<file path="src/rtl/aludec_pkg.sv">
`default_nettype none
// ============================================================================
// Module      : aludec_pkg
// Description : Shared encodings for the ALU control decoder and its
//               iterative multiply/divide sequencer.
// Revision    : 1.0 - initial release
// ============================================================================
package aludec_pkg;

  localparam logic [3:0] ALU_NOP   = 4'b0000;
  localparam logic [3:0] ALU_ADD   = 4'b0001;
  localparam logic [3:0] ALU_SUB   = 4'b0010;

  // funct codes 0001..0111 pass straight through as ALU control words
  localparam logic [3:0] F_PASS_LO = 4'b0001;
  localparam logic [3:0] F_PASS_HI = 4'b0111;
  localparam logic [3:0] F_MULU    = 4'b1000;
  localparam logic [3:0] F_DIVU    = 4'b1001;
  localparam logic [3:0] F_MULS    = 4'b1010;
  localparam logic [3:0] F_DIVS    = 4'b1011;

  localparam logic [1:0] AOP_FUNCT = 2'b00;
  localparam logic [1:0] AOP_SUB   = 2'b01;
  localparam logic [1:0] AOP_ADD   = 2'b10;
  localparam logic [1:0] AOP_NOP   = 2'b11;

  typedef enum logic [1:0] {IDLE, RUN, FIN} seq_state_t;

endpackage
`default_nettype wire

</file>
<file path="src/rtl/aludec_seq_muldiv_iter.sv">
`default_nettype none
// ============================================================================
// Module      : muldiv_iter
// Description : One-bit-per-cycle shift-add multiplier / restoring divider
//               datapath; sequencing is owned by aludec_seq.
// Revision    : 1.0 - initial release
// ============================================================================
module muldiv_iter #(
  parameter  int N  = 32,
  localparam int CW = $clog2(N) + 1
) (
  input  logic          clk,
  input  logic          reset_n,
  input  logic          load,
  input  logic          step,
  input  logic          op_div,
  input  logic [N-1:0]  opa,
  input  logic [N-1:0]  opb,
  output logic [CW-1:0] cnt,
  output logic [N-1:0]  nxt_hi,
  output logic [N-1:0]  nxt_lo
);

  logic [N-1:0]  r_hi;
  logic [N-1:0]  r_lo;
  logic [N-1:0]  r_b;
  logic [CW-1:0] r_cnt;
  logic [N:0]    w_sum;
  logic [N:0]    w_sh;
  logic [N:0]    w_diff;

  // r_hi is the product accumulator or partial remainder; r_lo holds the
  // multiplier or the dividend shifting out while quotient bits shift in.
  always_comb begin
    w_sum  = {1'b0, r_hi} + (r_lo[0] ? {1'b0, r_b} : '0);
    w_sh   = {r_hi, r_lo[N-1]};
    w_diff = w_sh - {1'b0, r_b};
    if (op_div) begin
      nxt_hi = w_diff[N] ? w_sh[N-1:0] : w_diff[N-1:0];
      nxt_lo = {r_lo[N-2:0], ~w_diff[N]};
    end else begin
      nxt_hi = w_sum[N:1];
      nxt_lo = {w_sum[0], r_lo[N-1:1]};
    end
  end

  always_ff @(posedge clk or negedge reset_n) begin
    if (!reset_n) begin
      r_hi  <= '0;
      r_lo  <= '0;
      r_b   <= '0;
      r_cnt <= '0;
    end else if (load) begin
      r_hi  <= '0;
      r_lo  <= opa;
      r_b   <= opb;
      r_cnt <= CW'(N);
    end else if (step) begin
      r_hi  <= nxt_hi;
      r_lo  <= nxt_lo;
      r_cnt <= r_cnt - CW'(1);
    end
  end

  assign cnt = r_cnt;

endmodule
`default_nettype wire

</file>
<file path="src/rtl/aludec_seq.sv">
`default_nettype none
// ============================================================================
// Module      : aludec_seq
// Description : ALU control decoder with an iterative mul/div sequencer.
//               Define ALUDEC_SIGNED_MULDIV_EN to add signed MUL/DIV.
// Revision    : 1.0 - initial release
// ============================================================================
module aludec_seq
  import aludec_pkg::*;
#(
  parameter int N  = 32,
  parameter int FW = 4
) (
  input  logic          clk,
  input  logic          reset_n,
  input  logic          valid,
  input  logic          kill,
  input  logic [1:0]    aluop,
  input  logic [FW-1:0] funct,
  input  logic [N-1:0]  a,
  input  logic [N-1:0]  b,
  output logic [3:0]    aluctrl,
  output logic          illegal,
  output logic          ready,
  output logic          busy,
  output logic          done,
  output logic [N-1:0]  result_lo,
  output logic [N-1:0]  result_hi,
  output logic          dbz
);

  localparam int CW = $clog2(N) + 1;

  seq_state_t     r_state;
  seq_state_t     w_next;
  logic           w_md;
  logic           w_md_div;
  logic           w_start;
  logic           w_dbz_start;
  logic           w_load;
  logic           w_step;
  logic           w_fin_run;
  logic           r_div;
  logic [N-1:0]   w_opa;
  logic [N-1:0]   w_opb;
  logic [CW-1:0]  w_cnt;
  logic [N-1:0]   w_nxt_hi;
  logic [N-1:0]   w_nxt_lo;
  logic [2*N-1:0] w_prod;
  logic [N-1:0]   w_quo;
  logic [N-1:0]   w_rem;
  logic [N-1:0]   w_res_hi;
  logic [N-1:0]   w_res_lo;
  logic [N-1:0]   r_res_hi;
  logic [N-1:0]   r_res_lo;
  logic           r_dbz;
`ifdef ALUDEC_SIGNED_MULDIV_EN
  logic           w_md_sgn;
  logic           r_sgn;
  logic           r_negq;
  logic           r_negr;
`endif

  always_comb begin
    aluctrl  = ALU_NOP;
    illegal  = 1'b0;
    w_md     = 1'b0;
    w_md_div = 1'b0;
`ifdef ALUDEC_SIGNED_MULDIV_EN
    w_md_sgn = 1'b0;
`endif
    case (aluop)
      AOP_SUB: aluctrl = ALU_SUB;
      AOP_ADD: aluctrl = ALU_ADD;
      AOP_NOP: aluctrl = ALU_NOP;
      default: begin
        if (funct >= FW'(F_PASS_LO) && funct <= FW'(F_PASS_HI)) begin
          aluctrl = funct[3:0];
        end else if (funct == FW'(F_MULU)) begin
          w_md = 1'b1;
        end else if (funct == FW'(F_DIVU)) begin
          w_md     = 1'b1;
          w_md_div = 1'b1;
`ifdef ALUDEC_SIGNED_MULDIV_EN
        end else if (funct == FW'(F_MULS)) begin
          w_md     = 1'b1;
          w_md_sgn = 1'b1;
        end else if (funct == FW'(F_DIVS)) begin
          w_md     = 1'b1;
          w_md_div = 1'b1;
          w_md_sgn = 1'b1;
`endif
        end else begin
          illegal = 1'b1;
        end
      end
    endcase
  end

  // kill beats a coincident issue so an aborted slot never starts
  assign w_start     = valid & ready & ~kill & w_md;
  assign w_dbz_start = w_start & w_md_div & (b == '0);

`ifdef ALUDEC_SIGNED_MULDIV_EN
  assign w_opa = (w_md_sgn && a[N-1]) ? -a : a;
  assign w_opb = (w_md_sgn && b[N-1]) ? -b : b;
`else
  assign w_opa = a;
  assign w_opb = b;
`endif

  always_ff @(posedge clk or negedge reset_n) begin
    if (!reset_n) begin
      r_state <= IDLE;
    end else begin
      r_state <= w_next;
    end
  end

  always_comb begin
    w_next    = r_state;
    w_load    = 1'b0;
    w_step    = 1'b0;
    w_fin_run = 1'b0;
    case (r_state)
      IDLE: begin
        if (w_dbz_start) begin
          w_next = FIN;
        end else if (w_start) begin
          w_next = RUN;
          w_load = 1'b1;
        end
      end
      RUN: begin
        if (kill) begin
          w_next = IDLE;
        end else begin
          w_step = 1'b1;
          if (w_cnt == CW'(1)) begin
            w_next    = FIN;
            w_fin_run = 1'b1;
          end
        end
      end
      FIN:     w_next = IDLE;
      default: w_next = IDLE;
    endcase
  end

  always_ff @(posedge clk or negedge reset_n) begin
    if (!reset_n) begin
      r_div  <= 1'b0;
`ifdef ALUDEC_SIGNED_MULDIV_EN
      r_sgn  <= 1'b0;
      r_negq <= 1'b0;
      r_negr <= 1'b0;
`endif
    end else if (w_load) begin
      r_div  <= w_md_div;
`ifdef ALUDEC_SIGNED_MULDIV_EN
      r_sgn  <= w_md_sgn;
      r_negq <= a[N-1] ^ b[N-1];
      r_negr <= a[N-1];
`endif
    end
  end

  muldiv_iter #(.N(N)) u_iter (
    .clk     (clk),
    .reset_n (reset_n),
    .load    (w_load),
    .step    (w_step),
    .op_div  (r_div),
    .opa     (w_opa),
    .opb     (w_opb),
    .cnt     (w_cnt),
    .nxt_hi  (w_nxt_hi),
    .nxt_lo  (w_nxt_lo)
  );

  // Results are captured from the final iteration's next-state values so
  // they are already correct (sign-fixed) during the done cycle.
  always_comb begin
    w_prod = {w_nxt_hi, w_nxt_lo};
    w_quo  = w_nxt_lo;
    w_rem  = w_nxt_hi;
`ifdef ALUDEC_SIGNED_MULDIV_EN
    if (r_sgn && r_negq) begin
      w_prod = -w_prod;
      w_quo  = -w_quo;
    end
    if (r_sgn && r_negr) begin
      w_rem = -w_rem;
    end
`endif
    if (r_div) begin
      w_res_hi = w_rem;
      w_res_lo = w_quo;
    end else begin
      w_res_hi = w_prod[2*N-1:N];
      w_res_lo = w_prod[N-1:0];
    end
  end

  always_ff @(posedge clk or negedge reset_n) begin
    if (!reset_n) begin
      r_res_lo <= '0;
      r_res_hi <= '0;
      r_dbz    <= 1'b0;
    end else if (w_dbz_start) begin
      r_res_lo <= '1;
      r_res_hi <= a;
      r_dbz    <= 1'b1;
    end else if (w_fin_run) begin
      r_res_lo <= w_res_lo;
      r_res_hi <= w_res_hi;
      r_dbz    <= 1'b0;
    end
  end

  assign ready     = (r_state == IDLE);
  assign busy      = (r_state == RUN);
  assign done      = (r_state == FIN);
  assign result_lo = r_res_lo;
  assign result_hi = r_res_hi;
  assign dbz       = r_dbz;

endmodule
`default_nettype wire
</file>
<file path="config.mk">
export PLATFORM = asap7
export DESIGN_NAME = aludec_seq
export DESIGN_NICKNAME = d
export VERILOG_FILES = /design/src/rtl/aludec_pkg.sv /design/src/rtl/aludec_seq_muldiv_iter.sv /design/src/rtl/aludec_seq.sv
export SDC_FILE = /design/constraint.sdc
export NUM_CORES = 1
export LEC_CHECK = 0
export ABC_AREA = 1
export BUFFER_PORTS_ARGS = -buffer_cell BUFx2_ASAP7_75t_R
export CORE_ASPECT_RATIO = 0.9
export CORE_MARGIN = 1
export CORE_UTILIZATION = 45
export CORNER = TC
export DETAILED_ROUTE_END_ITERATION = 12
export SLEW_MARGIN = 10
export SYNTH_ARGS = -nofsm -noshare
export SYNTH_HDL_FRONTEND = slang
export SYNTH_SLANG_ARGS = --single-unit
</file>
<file path="constraint.sdc">
# times in ps, capacitances in fF
create_clock -name clk -period 700 [get_ports clk]
set_clock_uncertainty 10 [all_clocks]
set_input_delay 140 -clock clk [delete_from_list [all_inputs] [get_ports clk]]
set_output_delay 140 -clock clk [all_outputs]
set_load 0.5 [all_outputs]
</file>
<file path="asap7_excerpts/config.mk">
# From asap7/config.mk (excerpt)
# The design's config.mk overrides what is set with ?=.
export DONT_USE_CELLS          = *x1p*_ASAP7* *xp*_ASAP7*
export DONT_USE_CELLS          += SDF* ICG*
export PLACE_DENSITY ?= 0.60
export MIN_ROUTING_LAYER       ?= M2
export MIN_CLK_ROUTING_LAYER   ?= M4
export MAX_ROUTING_LAYER       ?= M7
</file>
<file path="asap7_excerpts/tech.lef">
# From asap7/lef/asap7_tech_1x_201209.lef (excerpt)
LAYER M1
  TYPE ROUTING ;
  DIRECTION VERTICAL ;
  PITCH 0.036 ;
  WIDTH 0.018 ;
END M1
LAYER M2
  TYPE ROUTING ;
  DIRECTION HORIZONTAL ;
  WIDTH 0.018 ;
  PITCH 0.045 0.036 ;
END M2
LAYER M3
  TYPE ROUTING ;
  DIRECTION VERTICAL ;
  PITCH 0.036 ;
  WIDTH 0.018 ;
END M3
LAYER M4
  TYPE ROUTING ;
  DIRECTION HORIZONTAL ;
  PITCH 0.048 ;
  WIDTH 0.024 ;
END M4
LAYER M5
  TYPE ROUTING ;
  DIRECTION VERTICAL ;
  PITCH 0.048 ;
  WIDTH 0.024 ;
END M5
LAYER M6
  TYPE ROUTING ;
  DIRECTION HORIZONTAL ;
  PITCH 0.064 ;
  WIDTH 0.032 ;
END M6
LAYER M7
  TYPE ROUTING ;
  DIRECTION VERTICAL ;
  PITCH 0.064 ;
  WIDTH 0.032 ;
  TYPE ROUTING ;
  DIRECTION VERTICAL ;
END M7
# From asap7/lef/asap7sc7p5t_28_R_1x_220121a.lef (excerpt)
SITE asap7sc7p5t
  CLASS CORE ;
  SIZE 0.054 BY 0.270 ;
END asap7sc7p5t
</file>
<file path="asap7_excerpts/setRC.tcl">
# From asap7/setRC.tcl (excerpt)
# Resistance in kohm and capacitance in fF, per um of wire. Final timing uses extracted values instead.
set_layer_rc -layer M2 -resistance 4.62311E-02 -capacitance 1.84542E-01
set_layer_rc -layer M3 -resistance 3.63251E-02 -capacitance 1.53955E-01
set_layer_rc -layer M4 -resistance 2.03083E-02 -capacitance 1.89434E-01
set_layer_rc -layer M5 -resistance 1.93005E-02 -capacitance 1.71593E-01
set_layer_rc -layer M6 -resistance 1.18619E-02 -capacitance 1.76146E-01
set_layer_rc -layer M7 -resistance 1.25311E-02 -capacitance 1.47030E-01
set_wire_rc -signal -resistance 3.23151E-02 -capacitance 1.73323E-01
set_wire_rc -clock -resistance 5.13971E-02 -capacitance 1.44549E-01
</file>
<file path="asap7_excerpts/cells.lib">
/* An excerpt, not the whole library; the values are those that the flow read. It holds, for a
   selection of cell families, the type with the most instances after synthesis. It also covers part
   of the worst setup path after layout. Delay tables are given for some arcs of that path. The
   other tables are samples, cut to their first index points. Units and nominal conditions, the same
   in each file, are given once. Other cells, attributes and tables are omitted. */
/* asap7/lib/NLDM/asap7sc7p5t_AO_RVT_TT_nldm_211120.lib.gz */
library (asap7sc7p5t_AO_RVT_TT_nldm_211120) {
  delay_model : table_lookup;
  capacitive_load_unit (1,ff);
  leakage_power_unit : "1pW";
  time_unit : "1ps";
  voltage_unit : "1V";
  input_threshold_pct_fall : 50;
  input_threshold_pct_rise : 50;
  nom_temperature : 25;
  nom_voltage : 0.7;
  output_threshold_pct_fall : 50;
  output_threshold_pct_rise : 50;
  slew_lower_threshold_pct_fall : 10;
  slew_lower_threshold_pct_rise : 10;
  slew_upper_threshold_pct_fall : 90;
  slew_upper_threshold_pct_rise : 90;
  operating_conditions (PVT_0P7V_25C) {
    process : 1;
    temperature : 25;
    voltage : 0.7;
  }
  lu_table_template (delay_template_7x7_x1) {
    variable_1 : input_net_transition;
    variable_2 : total_output_net_capacitance;
  }
  cell (AOI21x1_ASAP7_75t_R) {
    area : 0.11664;
    pin (Y) {
      direction : output;
      function : "(!A1 * !B) + (!A2 * !B)";
      timing () {
        related_pin : "A2";
        timing_sense : negative_unate;
        timing_type : combinational;
        cell_rise (delay_template_7x7_x1) {
          index_1 ("5, 10, 20, 40, 80, 160, 320");
          index_2 ("0.36, 0.72, 1.44, 2.88, 5.76, 11.52, 23.04");
          values ( \
            "8.81627, 10.2534, 13.0825, 18.6841, 29.846, 52.1161, 96.6249", \
            "10.205, 11.6247, 14.4887, 20.0967, 31.2791, 53.5571, 98.0454", \
            "12.4691, 14.1163, 17.1697, 22.8172, 33.9947, 56.2696, 100.784", \
            "15.6743, 17.6764, 21.3561, 27.8388, 39.3208, 61.6117, 106.311", \
            "20.0445, 22.7222, 27.3163, 35.4464, 48.9634, 72.4076, 117.14", \
            "26.1347, 29.6034, 35.6474, 46.218, 63.007, 91.2883, 138.723", \
            "35.3782, 39.8761, 47.9934, 61.3944, 83.2175, 118.549, 175.997" \
          );
        }
      }
    }
    pin (A1) {
      direction : input;
      capacitance : 1.11252;
    }
    pin (A2) {
      direction : input;
      capacitance : 0.963289;
    }
    pin (B) {
      direction : input;
      capacitance : 1.13437;
    }
  }
}
/* asap7/lib/NLDM/asap7sc7p5t_INVBUF_RVT_TT_nldm_220122.lib.gz */
library (asap7sc7p5t_INVBUF_RVT_TT_nldm_211120) {
  lu_table_template (delay_template_7x7_x1) {
    variable_1 : input_net_transition;
    variable_2 : total_output_net_capacitance;
  }
  cell (INVx1_ASAP7_75t_R) {
    area : 0.04374;
    leakage_power () {
      value : 51.1588;
    }
    pin (Y) {
      direction : output;
      function : "!A";
      timing () {
        related_pin : "A";
        timing_sense : negative_unate;
        timing_type : combinational;
        cell_rise (delay_template_7x7_x1) {
          index_1 ("5, 10, 20, 40, 80, 160, 320");
          index_2 ("0.72, 1.44, 2.88, 5.76, 11.52, 23.04, 46.08");
          values ( \
            "6.90715, 9.84125, 15.5755, 26.9756, 49.6911, 95.0852, 185.841", \
            "8.69936, 11.6159, 17.3129, 28.738, 51.4415, 96.774, 187.526", \
            "11.5932, 15.2686, 21.1646, 32.4575, 55.0418, 100.506, 191.151", \
            "15.6899, 20.6986, 28.2361, 39.9619, 62.513, 107.798, 198.791", \
            "21.0838, 28.1233, 38.7407, 54.3196, 77.9532, 123.03, 213.516", \
            "28.5652, 38.3047, 53.061, 74.7708, 106.1, 154.007, 243.749", \
            "38.8422, 52.0426, 72.259, 102.852, 146.785, 210.057, 305.864" \
          );
        }
      }
    }
    pin (A) {
      direction : input;
      capacitance : 0.619928;
    }
  }
}
/* asap7/lib/NLDM/asap7sc7p5t_OA_RVT_TT_nldm_211120.lib.gz */
library (asap7sc7p5t_OA_RVT_TT_nldm_211120) {
  lu_table_template (delay_template_7x7_x1) {
    variable_1 : input_net_transition;
    variable_2 : total_output_net_capacitance;
  }
  power_lut_template (power_template_7x7_x1) {
    variable_1 : input_transition_time;
    variable_2 : total_output_net_capacitance;
  }
  cell (OAI21x1_ASAP7_75t_R) {
    area : 0.11664;
    leakage_power () {
      value : 140.085;
    }
    pin (Y) {
      direction : output;
      function : "(!A1 * !A2) + (!B)";
      timing () {
        related_pin : "A2";
        timing_sense : negative_unate;
        timing_type : combinational;
        cell_rise (delay_template_7x7_x1) {
          index_1 ("5, 10, 20, 40, 80, 160, 320");
          index_2 ("0.72, 1.44, 2.88, 5.76, 11.52, 23.04, 46.08");
          values ( \
            "10.3322, 13.1683, 18.7966, 29.9517, 52.2451, 96.7766, 185.788", \
            "11.6909, 14.5349, 20.1832, 31.3675, 53.6559, 98.1501, 187.188", \
            "14.1583, 17.2087, 22.8561, 34.0502, 56.3046, 100.952, 189.98", \
            "17.7709, 21.4119, 27.9083, 39.3948, 61.8334, 106.403, 195.057", \
            "22.9054, 27.3503, 35.5232, 49.1045, 72.5953, 117.166, 206.036", \
            "29.9966, 36.0839, 46.4939, 63.1631, 91.4179, 138.746, 228.205", \
            "40.5997, 48.6266, 61.9226, 83.4973, 119.041, 175.968, 270.975" \
          );
        }
      }
      internal_power () {
        related_pin : "B";
        when : "(!A1 * A2)";
        rise_power (power_template_7x7_x1) {
          index_1 ("5, 10");
          index_2 ("0.72, 1.44, 2.88");
          values ( \
            "0.340016, 0.343668, 0.349536", \
            "0.330112, 0.336726, 0.33913" \
          );
        }
      }
    }
    pin (A1) {
      direction : input;
      capacitance : 1.1124;
    }
    pin (A2) {
      direction : input;
      capacitance : 0.952497;
    }
    pin (B) {
      direction : input;
      capacitance : 1.25069;
    }
  }
}
/* asap7/lib/NLDM/asap7sc7p5t_SIMPLE_RVT_TT_nldm_211120.lib.gz */
library (asap7sc7p5t_SIMPLE_RVT_TT_nldm_211120) {
  power_lut_template (power_template_7x7_x1) {
    variable_1 : input_transition_time;
    variable_2 : total_output_net_capacitance;
  }
  cell (NAND2x1_ASAP7_75t_R) {
    area : 0.08748;
    leakage_power () {
      value : 91.2355;
    }
    pin (Y) {
      direction : output;
      function : "(!A) + (!B)";
      internal_power () {
        related_pin : "B";
        rise_power (power_template_7x7_x1) {
          index_1 ("5, 10");
          index_2 ("0.72, 1.44");
          values ( \
            "0.193895, 0.201608", \
            "0.186267, 0.19231" \
          );
        }
      }
    }
    pin (A) {
      direction : input;
      capacitance : 0.990183;
    }
    pin (B) {
      direction : input;
      capacitance : 0.990331;
    }
  }
  cell (NOR2x1_ASAP7_75t_R) {
    area : 0.08748;
    leakage_power () {
      value : 82.0628;
    }
    pin (Y) {
      direction : output;
      function : "(!A * !B)";
    }
    pin (A) {
      direction : input;
      capacitance : 1.00136;
    }
    pin (B) {
      direction : input;
      capacitance : 1.01718;
    }
  }
}
</file>
; Yosys cells after proc, flatten, opt, wreduce, memory -nomap -nowiden
; Index checks and enable logic that the tools add are counted.
[classes]
n_eq_ne = 10
n_reduce_logical = 7
addsub = 3
n_mux = 42
magnitude_cmp = 2
bitwise_logic = 7
[ops]
columns = cell, n
row1 = $mux 32, 12
row2 = $add 32x33->33, 1
row3 = $sub 33x32->33, 1
row4 = $logic_not 32->1, 1
row5 = $mux 1, 21
row6 = $mux 6, 2
row7 = $pmux 4 s3, 1
row8 = $eq 4x4->1 const B, 2
row9 = $mux 2, 4
row10 = $eq 2x2->1 const B, 3
row11 = $eq 6x1->1 const B, 1
row12 = $sub 6x1->6 const B, 1
row13 = $and 1x1->1, 5
row14 = $eq 2x1->1 const B, 2
row15 = $ge 4x1->1 const B, 1
row16 = $le 4x3->1 const B, 1
row17 = $mux 4, 1
row18 = $pmux 2 s2, 1
row19 = $reduce_bool 2->1, 2
row20 = $ne 3x1->1 const B, 1
row21 = $ne 3x2->1 const B, 1
row22 = $reduce_or 3->1, 1
row23 = $logic_not 2->1, 1
row24 = $not 1->1, 2
row25 = 2 further kinds, 2
[word_totals]
input_bits = 74
wordCells = 80
out_inout_bits = 73
register_bits = 170

; Depth between registers and ports, before layout
[logic_depth]
depth_word = 11
ltp_mapped = 16
depth_no_buf = 15

; Cells and area by module
; A second synthesis with hierarchy kept.
[unflattened]
cells_unflattened = 2285
hier_area_um2 = 263.636
[modules_own_cells]
columns = module, cells_per_inst, area_per_inst_um2, instances, seq_area_each_um2
row1 = muldiv_iter, 1730, 193.389, 1, 38.666
row2 = aludec_seq, 555, 70.246, 1, 25.777

; Worst setup path before layout
; No wires, ideal clock.
[synth_path]
kind = reg2reg
from = register u_iter.r_lo[31]
to = register u_iter.r_hi[24]
setup_slack_ps = 244.9
n_path_buf = 1
synth_period_minus_slack_ps = 455.1
stages_incl_launch_ff = 17
setup_time_ps = 28.3
arrival_time_ps = 416.8
required_ps = 661.7
path_cell_list = DFFASRHQNx1 INVx1 NOR2x1 FAx1 INVx1 AOI21x1 OAI21x1 OAI21x1 NAND2x1 AOI21x1 OAI21x1 NAND2x2 INVx3 BUFx6f AOI21x1 AOI21x1 OAI21x1
[synth_between]
elab_chain_len = 5
[synth_lines]
columns = element, line
row1 = from (decl), aludec_seq_muldiv_iter.sv:25  ; logic [N-1:0] r_lo;
row2 = from (signal assigned), aludec_seq_muldiv_iter.sv:55  ; r_lo <= opa;
row3 = from (signal assigned), aludec_seq_muldiv_iter.sv:60  ; r_lo <= nxt_lo;
row4 = $sub 33x32->33, aludec_seq_muldiv_iter.sv:37  ; w_diff = w_sh - {1'b0, r_b};
row5 = $mux 32, aludec_seq_muldiv_iter.sv:39  ; nxt_hi = w_diff[N] ? w_sh[N-1:0] : w_diff[N-1:0];
row6 = $mux 32, aludec_seq_muldiv_iter.sv:38  ; if (op_div) begin
row7 = $mux 32, aludec_seq_muldiv_iter.sv:58  ; end else if (step) begin
row8 = $mux 32, aludec_seq_muldiv_iter.sv:53  ; end else if (load) begin
row9 = to (signal assigned), aludec_seq_muldiv_iter.sv:59  ; r_hi <= nxt_hi;
row10 = to (decl), aludec_seq_muldiv_iter.sv:24  ; logic [N-1:0] r_hi;
; No other way between the ends. The select of a mux whose other input is x is not followed.
; A chain may end at the register's enable or synchronous reset.

; Final worst setup path
[layout_path]
from = register u_iter.r_lo[31]
to = register r_res_hi[8], in the netlist result_hi[8]
[layout_between]
elab_chain_len = 5
[layout_lines]
columns = element, line
row1 = $sub 33x32->33, aludec_seq_muldiv_iter.sv:37
row2 = $mux 32, aludec_seq_muldiv_iter.sv:39
row3 = $mux 32, aludec_seq_muldiv_iter.sv:38
row4 = $mux 32, aludec_seq.sv:214  ; end else if (w_fin_run) begin
row5 = $mux 32, aludec_seq.sv:210  ; end else if (w_dbz_start) begin
row6 = to (signal assigned), aludec_seq.sv:216  ; r_res_hi <= w_res_hi;
row7 = to (decl), aludec_seq.sv:54  ; logic [N-1:0] r_res_hi;
; No other way between the ends. The select of a mux whose other input is x is not followed.

; The excerpt's cells in the synthesized netlist
[synth_cell_usage]
columns = cell_type, n, area_um2
row1 = INVx1, 304, 13.297
row2 = NAND2x1, 249, 21.783
row3 = NOR2x1, 243, 21.258
row4 = OAI21x1, 208, 24.261
row5 = AOI21x1, 199, 23.211
row6 = types not in the excerpt (34), 785, 134.136
row7 = total, 1988, 237.946

; Cell delays on the worst setup path of the routed design
; Loads are pin plus wire capacitance. Wire resistance can move a delay away from a plain table lookup.
[layout_launch]
kind = reg2reg
launch_clock_arrival_ps = 83.8
[layout_arcs]
columns = cell_type, pins, edges, wire_delay_in_ps, in_slew_ps, fanout, load_cap_fF, cell_delay_ps, t_out_ps
row1 = DFFASRHQNx1, CLK->QN, rise->fall, 0.0, 13.7, 5, 5.30, 81.2, 165.0
row2 = INVx1, A->Y, fall->rise, 0.6, 55.8, 3, 2.75, 31.4, 197.0
row3 = NOR2x1, B->Y, rise->fall, 0.3, 37.6, 1, 1.92, 21.1, 218.3
row4 = FAx1, A->CON, fall->rise, 0.1, 32.6, 4, 4.35, 55.9, 274.4
row5 = INVx1, A->Y, rise->fall, 0.3, 99.3, 1, 1.24, 23.6, 298.3
row6 = AOI21x1, B->Y, fall->rise, 0.1, 27.9, 1, 1.12, 18.5, 316.8
row7 = OAI21x1, A2->Y, rise->fall, 0.1, 20.9, 2, 2.17, 15.8, 332.8
row8 = OAI21x1, A2->Y, fall->rise, 0.2, 27.9, 3, 3.20, 26.0, 358.9
row9 = NAND2x1, B->Y, rise->fall, 0.2, 37.0, 2, 2.19, 19.4, 378.4
row10 = AOI21x1, A2->Y, fall->rise, 0.2, 23.6, 2, 2.47, 22.0, 400.7
row11 = OAI21x1, A2->Y, rise->fall, 0.1, 29.7, 2, 2.70, 19.2, 419.9
row12 = NAND2x2, A->Y, fall->rise, 0.3, 34.0, 2, 3.22, 24.0, 444.2
row13 = INVx3, A->Y, rise->fall, 0.3, 25.8, 31, 40.92, 45.7, 490.2
row14 = NAND2x1, B->Y, fall->rise, 15.5, 117.4, 1, 1.25, 34.1, 539.8
row15 = AOI21x1, A1->Y, rise->fall, 0.1, 36.9, 2, 2.70, 23.3, 563.2
row16 = OAI21x1, A2->Y, fall->rise, 0.5, 27.7, 1, 0.63, 15.2, 578.8
[layout_capture]
arrival_time_ps = 578.9
required_ps = 742.9
setup_slack_ps = 164.1

==> run metrics <==
Hold WS=between 40 and 50 ps; M4 Wirelength=approximately 680 um; core area=around 520 sq um; initial cell density of the core=45.5%; GR Overflow Total=0; max cap viols=0; post-layout util=between 50% and 60%; cell taking the most area after synthesis=DFFASRHQNx1; Seq/Total Area, Yosys=between 20% and 30%; CP Capture Type=register; top-count cell post-synth=INVx1; RSZ-0062 raised after global routing=no; startpoint types=register; max_slew headroom=~6.7%; Worst Setup Path Type=reg2reg; Req. time, crit path=743 ps; antenna-violating nets left=0; slowest CP cell=DFFASRHQNx1; setup TNS=0 ps; status=finished, final reports clean; R2R depth=15; Pint=618 uW; total CTS buffers=17; Via density=around 7.7; I/O pins=roughly 150; R2R setup slack=about 160 ps; synth cell count leaders=304 x INVx1, 249 x NAND2x1, 243 x NOR2x1; number of port buffers=around 150; Flop pwr share=28.6%; HPWL after DPL=roughly 5400 um; Synth Cell Area=between 200 and 250 sq um; Final Non-Filler Cells=between 2000 and 2500; Hold Startpoint=result_lo[16]$_DFFE_PN0P_; via count=~19000; final hold vios=0; die height=approximately 24 um; Max Fclk=about 1900 MHz; CTS resizes=0; Longest Clk Path Bufs=2; Synth cell types=39; drt first pass iters=4; NumNets Final=around 2300; PwrDens=slightly above 4000 nW/um^2; TritonCTS clock tree=done; # diodes=0; Synth top area share=27.1%; Leak Pwr=211 nW; vias in the first global route=approximately 17000; Clock transition at path regs=14 ps; CP max stage delay=just over 80 ps; Logic pwr share=approximately two fifths; fin. max-slew vios=0; clock power share=29.6%; Worst Hold Class=reg2reg; largest net degree at the start of global routing=86; fraction of registers with async set/reset=between 90% and 100%; Cell Rows=80; share of cells above drive strength 1=a little under a fifth; CP Data Arrival Time=approximately 580 ps; reg2reg end=result_hi[8]$_DFFE_PN0P_; peak supply drop=~2.2 mV; Cells after Synth=approximately 2000; most frequent CP cell=OAI21x1; routed wl M3=3150 um; synthesis-to-layout area growth=9.92%; Hold EP=result_lo[16]$_DFFE_PN0P_; first-pass GRT wire length=9730 um; drt total wl=6660 um; Post-synth top flop=DFFASRHQNx1; period utilization=76.6%; DP Cell Count=2380; average size of a mapped cell=around 0.12 sq um; # Post-CTS Setup Buffers=0; cells taking the most area after synthesis=DFFASRHQNx1 27%, OAI21x1 10%, AOI21x1 9.8%; Switching Power=between 400 and 500 uW; Clock Sinks=170; yosys synthesis warning count=1; CTS Hold Bufs=0; Setup violations, final=0; crit-path cells=INVx1, NOR2x1, FAx1, INVx1, AOI21x1, OAI21x1, OAI21x1, NAND2x1, AOI21x1, OAI21x1, NAND2x2, INVx3, NAND2x1, AOI21x1, OAI21x1; Tmin final=between 500 and 600 ps; #FFs+latches synth=between 150 and 200; DRC Markers=0; die footprint=625 sq um; M2 wire length=~2700 um; Min-Delay Path Depth=1; Die W=between 20 and 30 um; Worst-Margin Slew=approximately 300 ps; GP Congestion=about 0.65; FF-to-FF Start=u_iter.r_lo[31]$_DFFE_PN0P_; switch share=a little over two fifths; Worst-Skew Late Latency=roughly 90 ps; clock root buffer=BUFx8; CP Max Fanout=31; Routed WL per cell=roughly 2.8 um; GRT Overall Usage=roughly 13%; drt initial violations=approximately 380; H-tree Lvls=4
critical path: cells and delay by family (launching register included):
family	cells	cell delay (ps)
and+or+nand+nor	4	98
AOI/OAI and AO/OA	7	140
adders and majority gates	1	56
DFF	1	81
buffers and inverters	3	101
through the flow:
stage / setup WS (ps) / area, sq um / power, mW
final: 164 / 262 / 1.08
after global routing: 147 / 262 / 1.11
after CTS: 165 / 262 / 1.08
after detailed placement: 182 / 254 / 0.758
after global placement: 190 / 254 / 0.757
after floorplan: 245 / 245 / 0.700
layout make-up:
class	count	area [sq um]
clock buffers	20	5.86
well taps	160	4.67
inverters	312	13.8
multi-input cells	1403	151
tie cells	171	7.48
clock inverters	11	1.46
repair buffers	164	12.7
flip-flops and latches	170	64.4
fillers	2899	261
cells in the final DEF, fill, tap and decap left out, types with 58 or more instances in the layout:
cell type / Yosys / layout
AOI21x1: 199 / 199
AO21x1: 101 / 101
OAI21x1: 208 / 208
TIEHIx1: 1 / 170
AOI22x1: 58 / 58
BUFx2: 59 / 144
XOR2x2: 72 / 72
DFFASRHQNx1: 170 / 170
INVx1: 304 / 302
AND2x2: 62 / 62
NAND2x1: 249 / 249
NOR2x1: 243 / 243
per-layer routing:
layer,track usage [%],vias up,share of wire (%)
M2,31.4,10396,40
M4,3.53,150,10
M6,0,0,0
M1,-,6763,-
M3,25.1,1201,47
M5,2.38,0,2.4
M7,0,-,0
worst max path at each step:
stage / from / to / slack [ps] / depth (start not counted)
after floorplan: u_iter.r_lo[31]$_DFFE_PN0P_ / u_iter.r_hi[24]$_DFFE_PN0P_ / 245 / 16
after global placement: u_iter.r_lo[31]$_DFFE_PN0P_ / result_hi[22]$_DFFE_PN0P_ / 190 / 15
after detailed placement: b[25] / u_iter.r_lo[19]$_DFFE_PN0P_ / 182 / 10
after CTS: u_iter.r_lo[31]$_DFFE_PN0P_ / u_iter.r_hi[14]$_DFFE_PN0P_ / 165 / 15
after global routing: u_iter.r_b[1]$_DFFE_PN0P_ / u_iter.r_hi[15]$_DFFE_PN0P_ / 147 / 14
final: u_iter.r_lo[31]$_DFFE_PN0P_ / result_hi[8]$_DFFE_PN0P_ / 164 / 15
power by group through the flow:
| stage | registers, mW | logic [mW] | clock network [mW] |
|---|---|---|---|
| after CTS | 0.307 | 0.448 | 0.322 |
| after detailed placement | 0.312 | 0.447 | 0 |
| final | 0.308 | 0.450 | 0.318 |
| after floorplan | 0.274 | 0.426 | 0 |
| after global placement | 0.311 | 0.445 | 0 |
| after global routing | 0.311 | 0.469 | 0.331 |
state kept, by name (all words and copies together), names as in the netlist:
name,cells
u_iter.r_lo,32
u_iter.cnt,6
r_state,2
result_lo,32
dbz,1
u_iter.r_b,32
u_iter.r_hi,32
result_hi,32
r_div,1
cells by family after synthesis:
group | share of synthesized area [%]
other | 0.0368
AND/OR/NAND/NOR | 25.8
buffers and inverters | 9.36
AO/OA/AOI/OAI | 31.3
XOR/XNOR | 6.13
adder cells (fa/ha/maj) | 0.337
flip-flops | 27.1
Note: power is estimated with default switching activity, not from simulation.
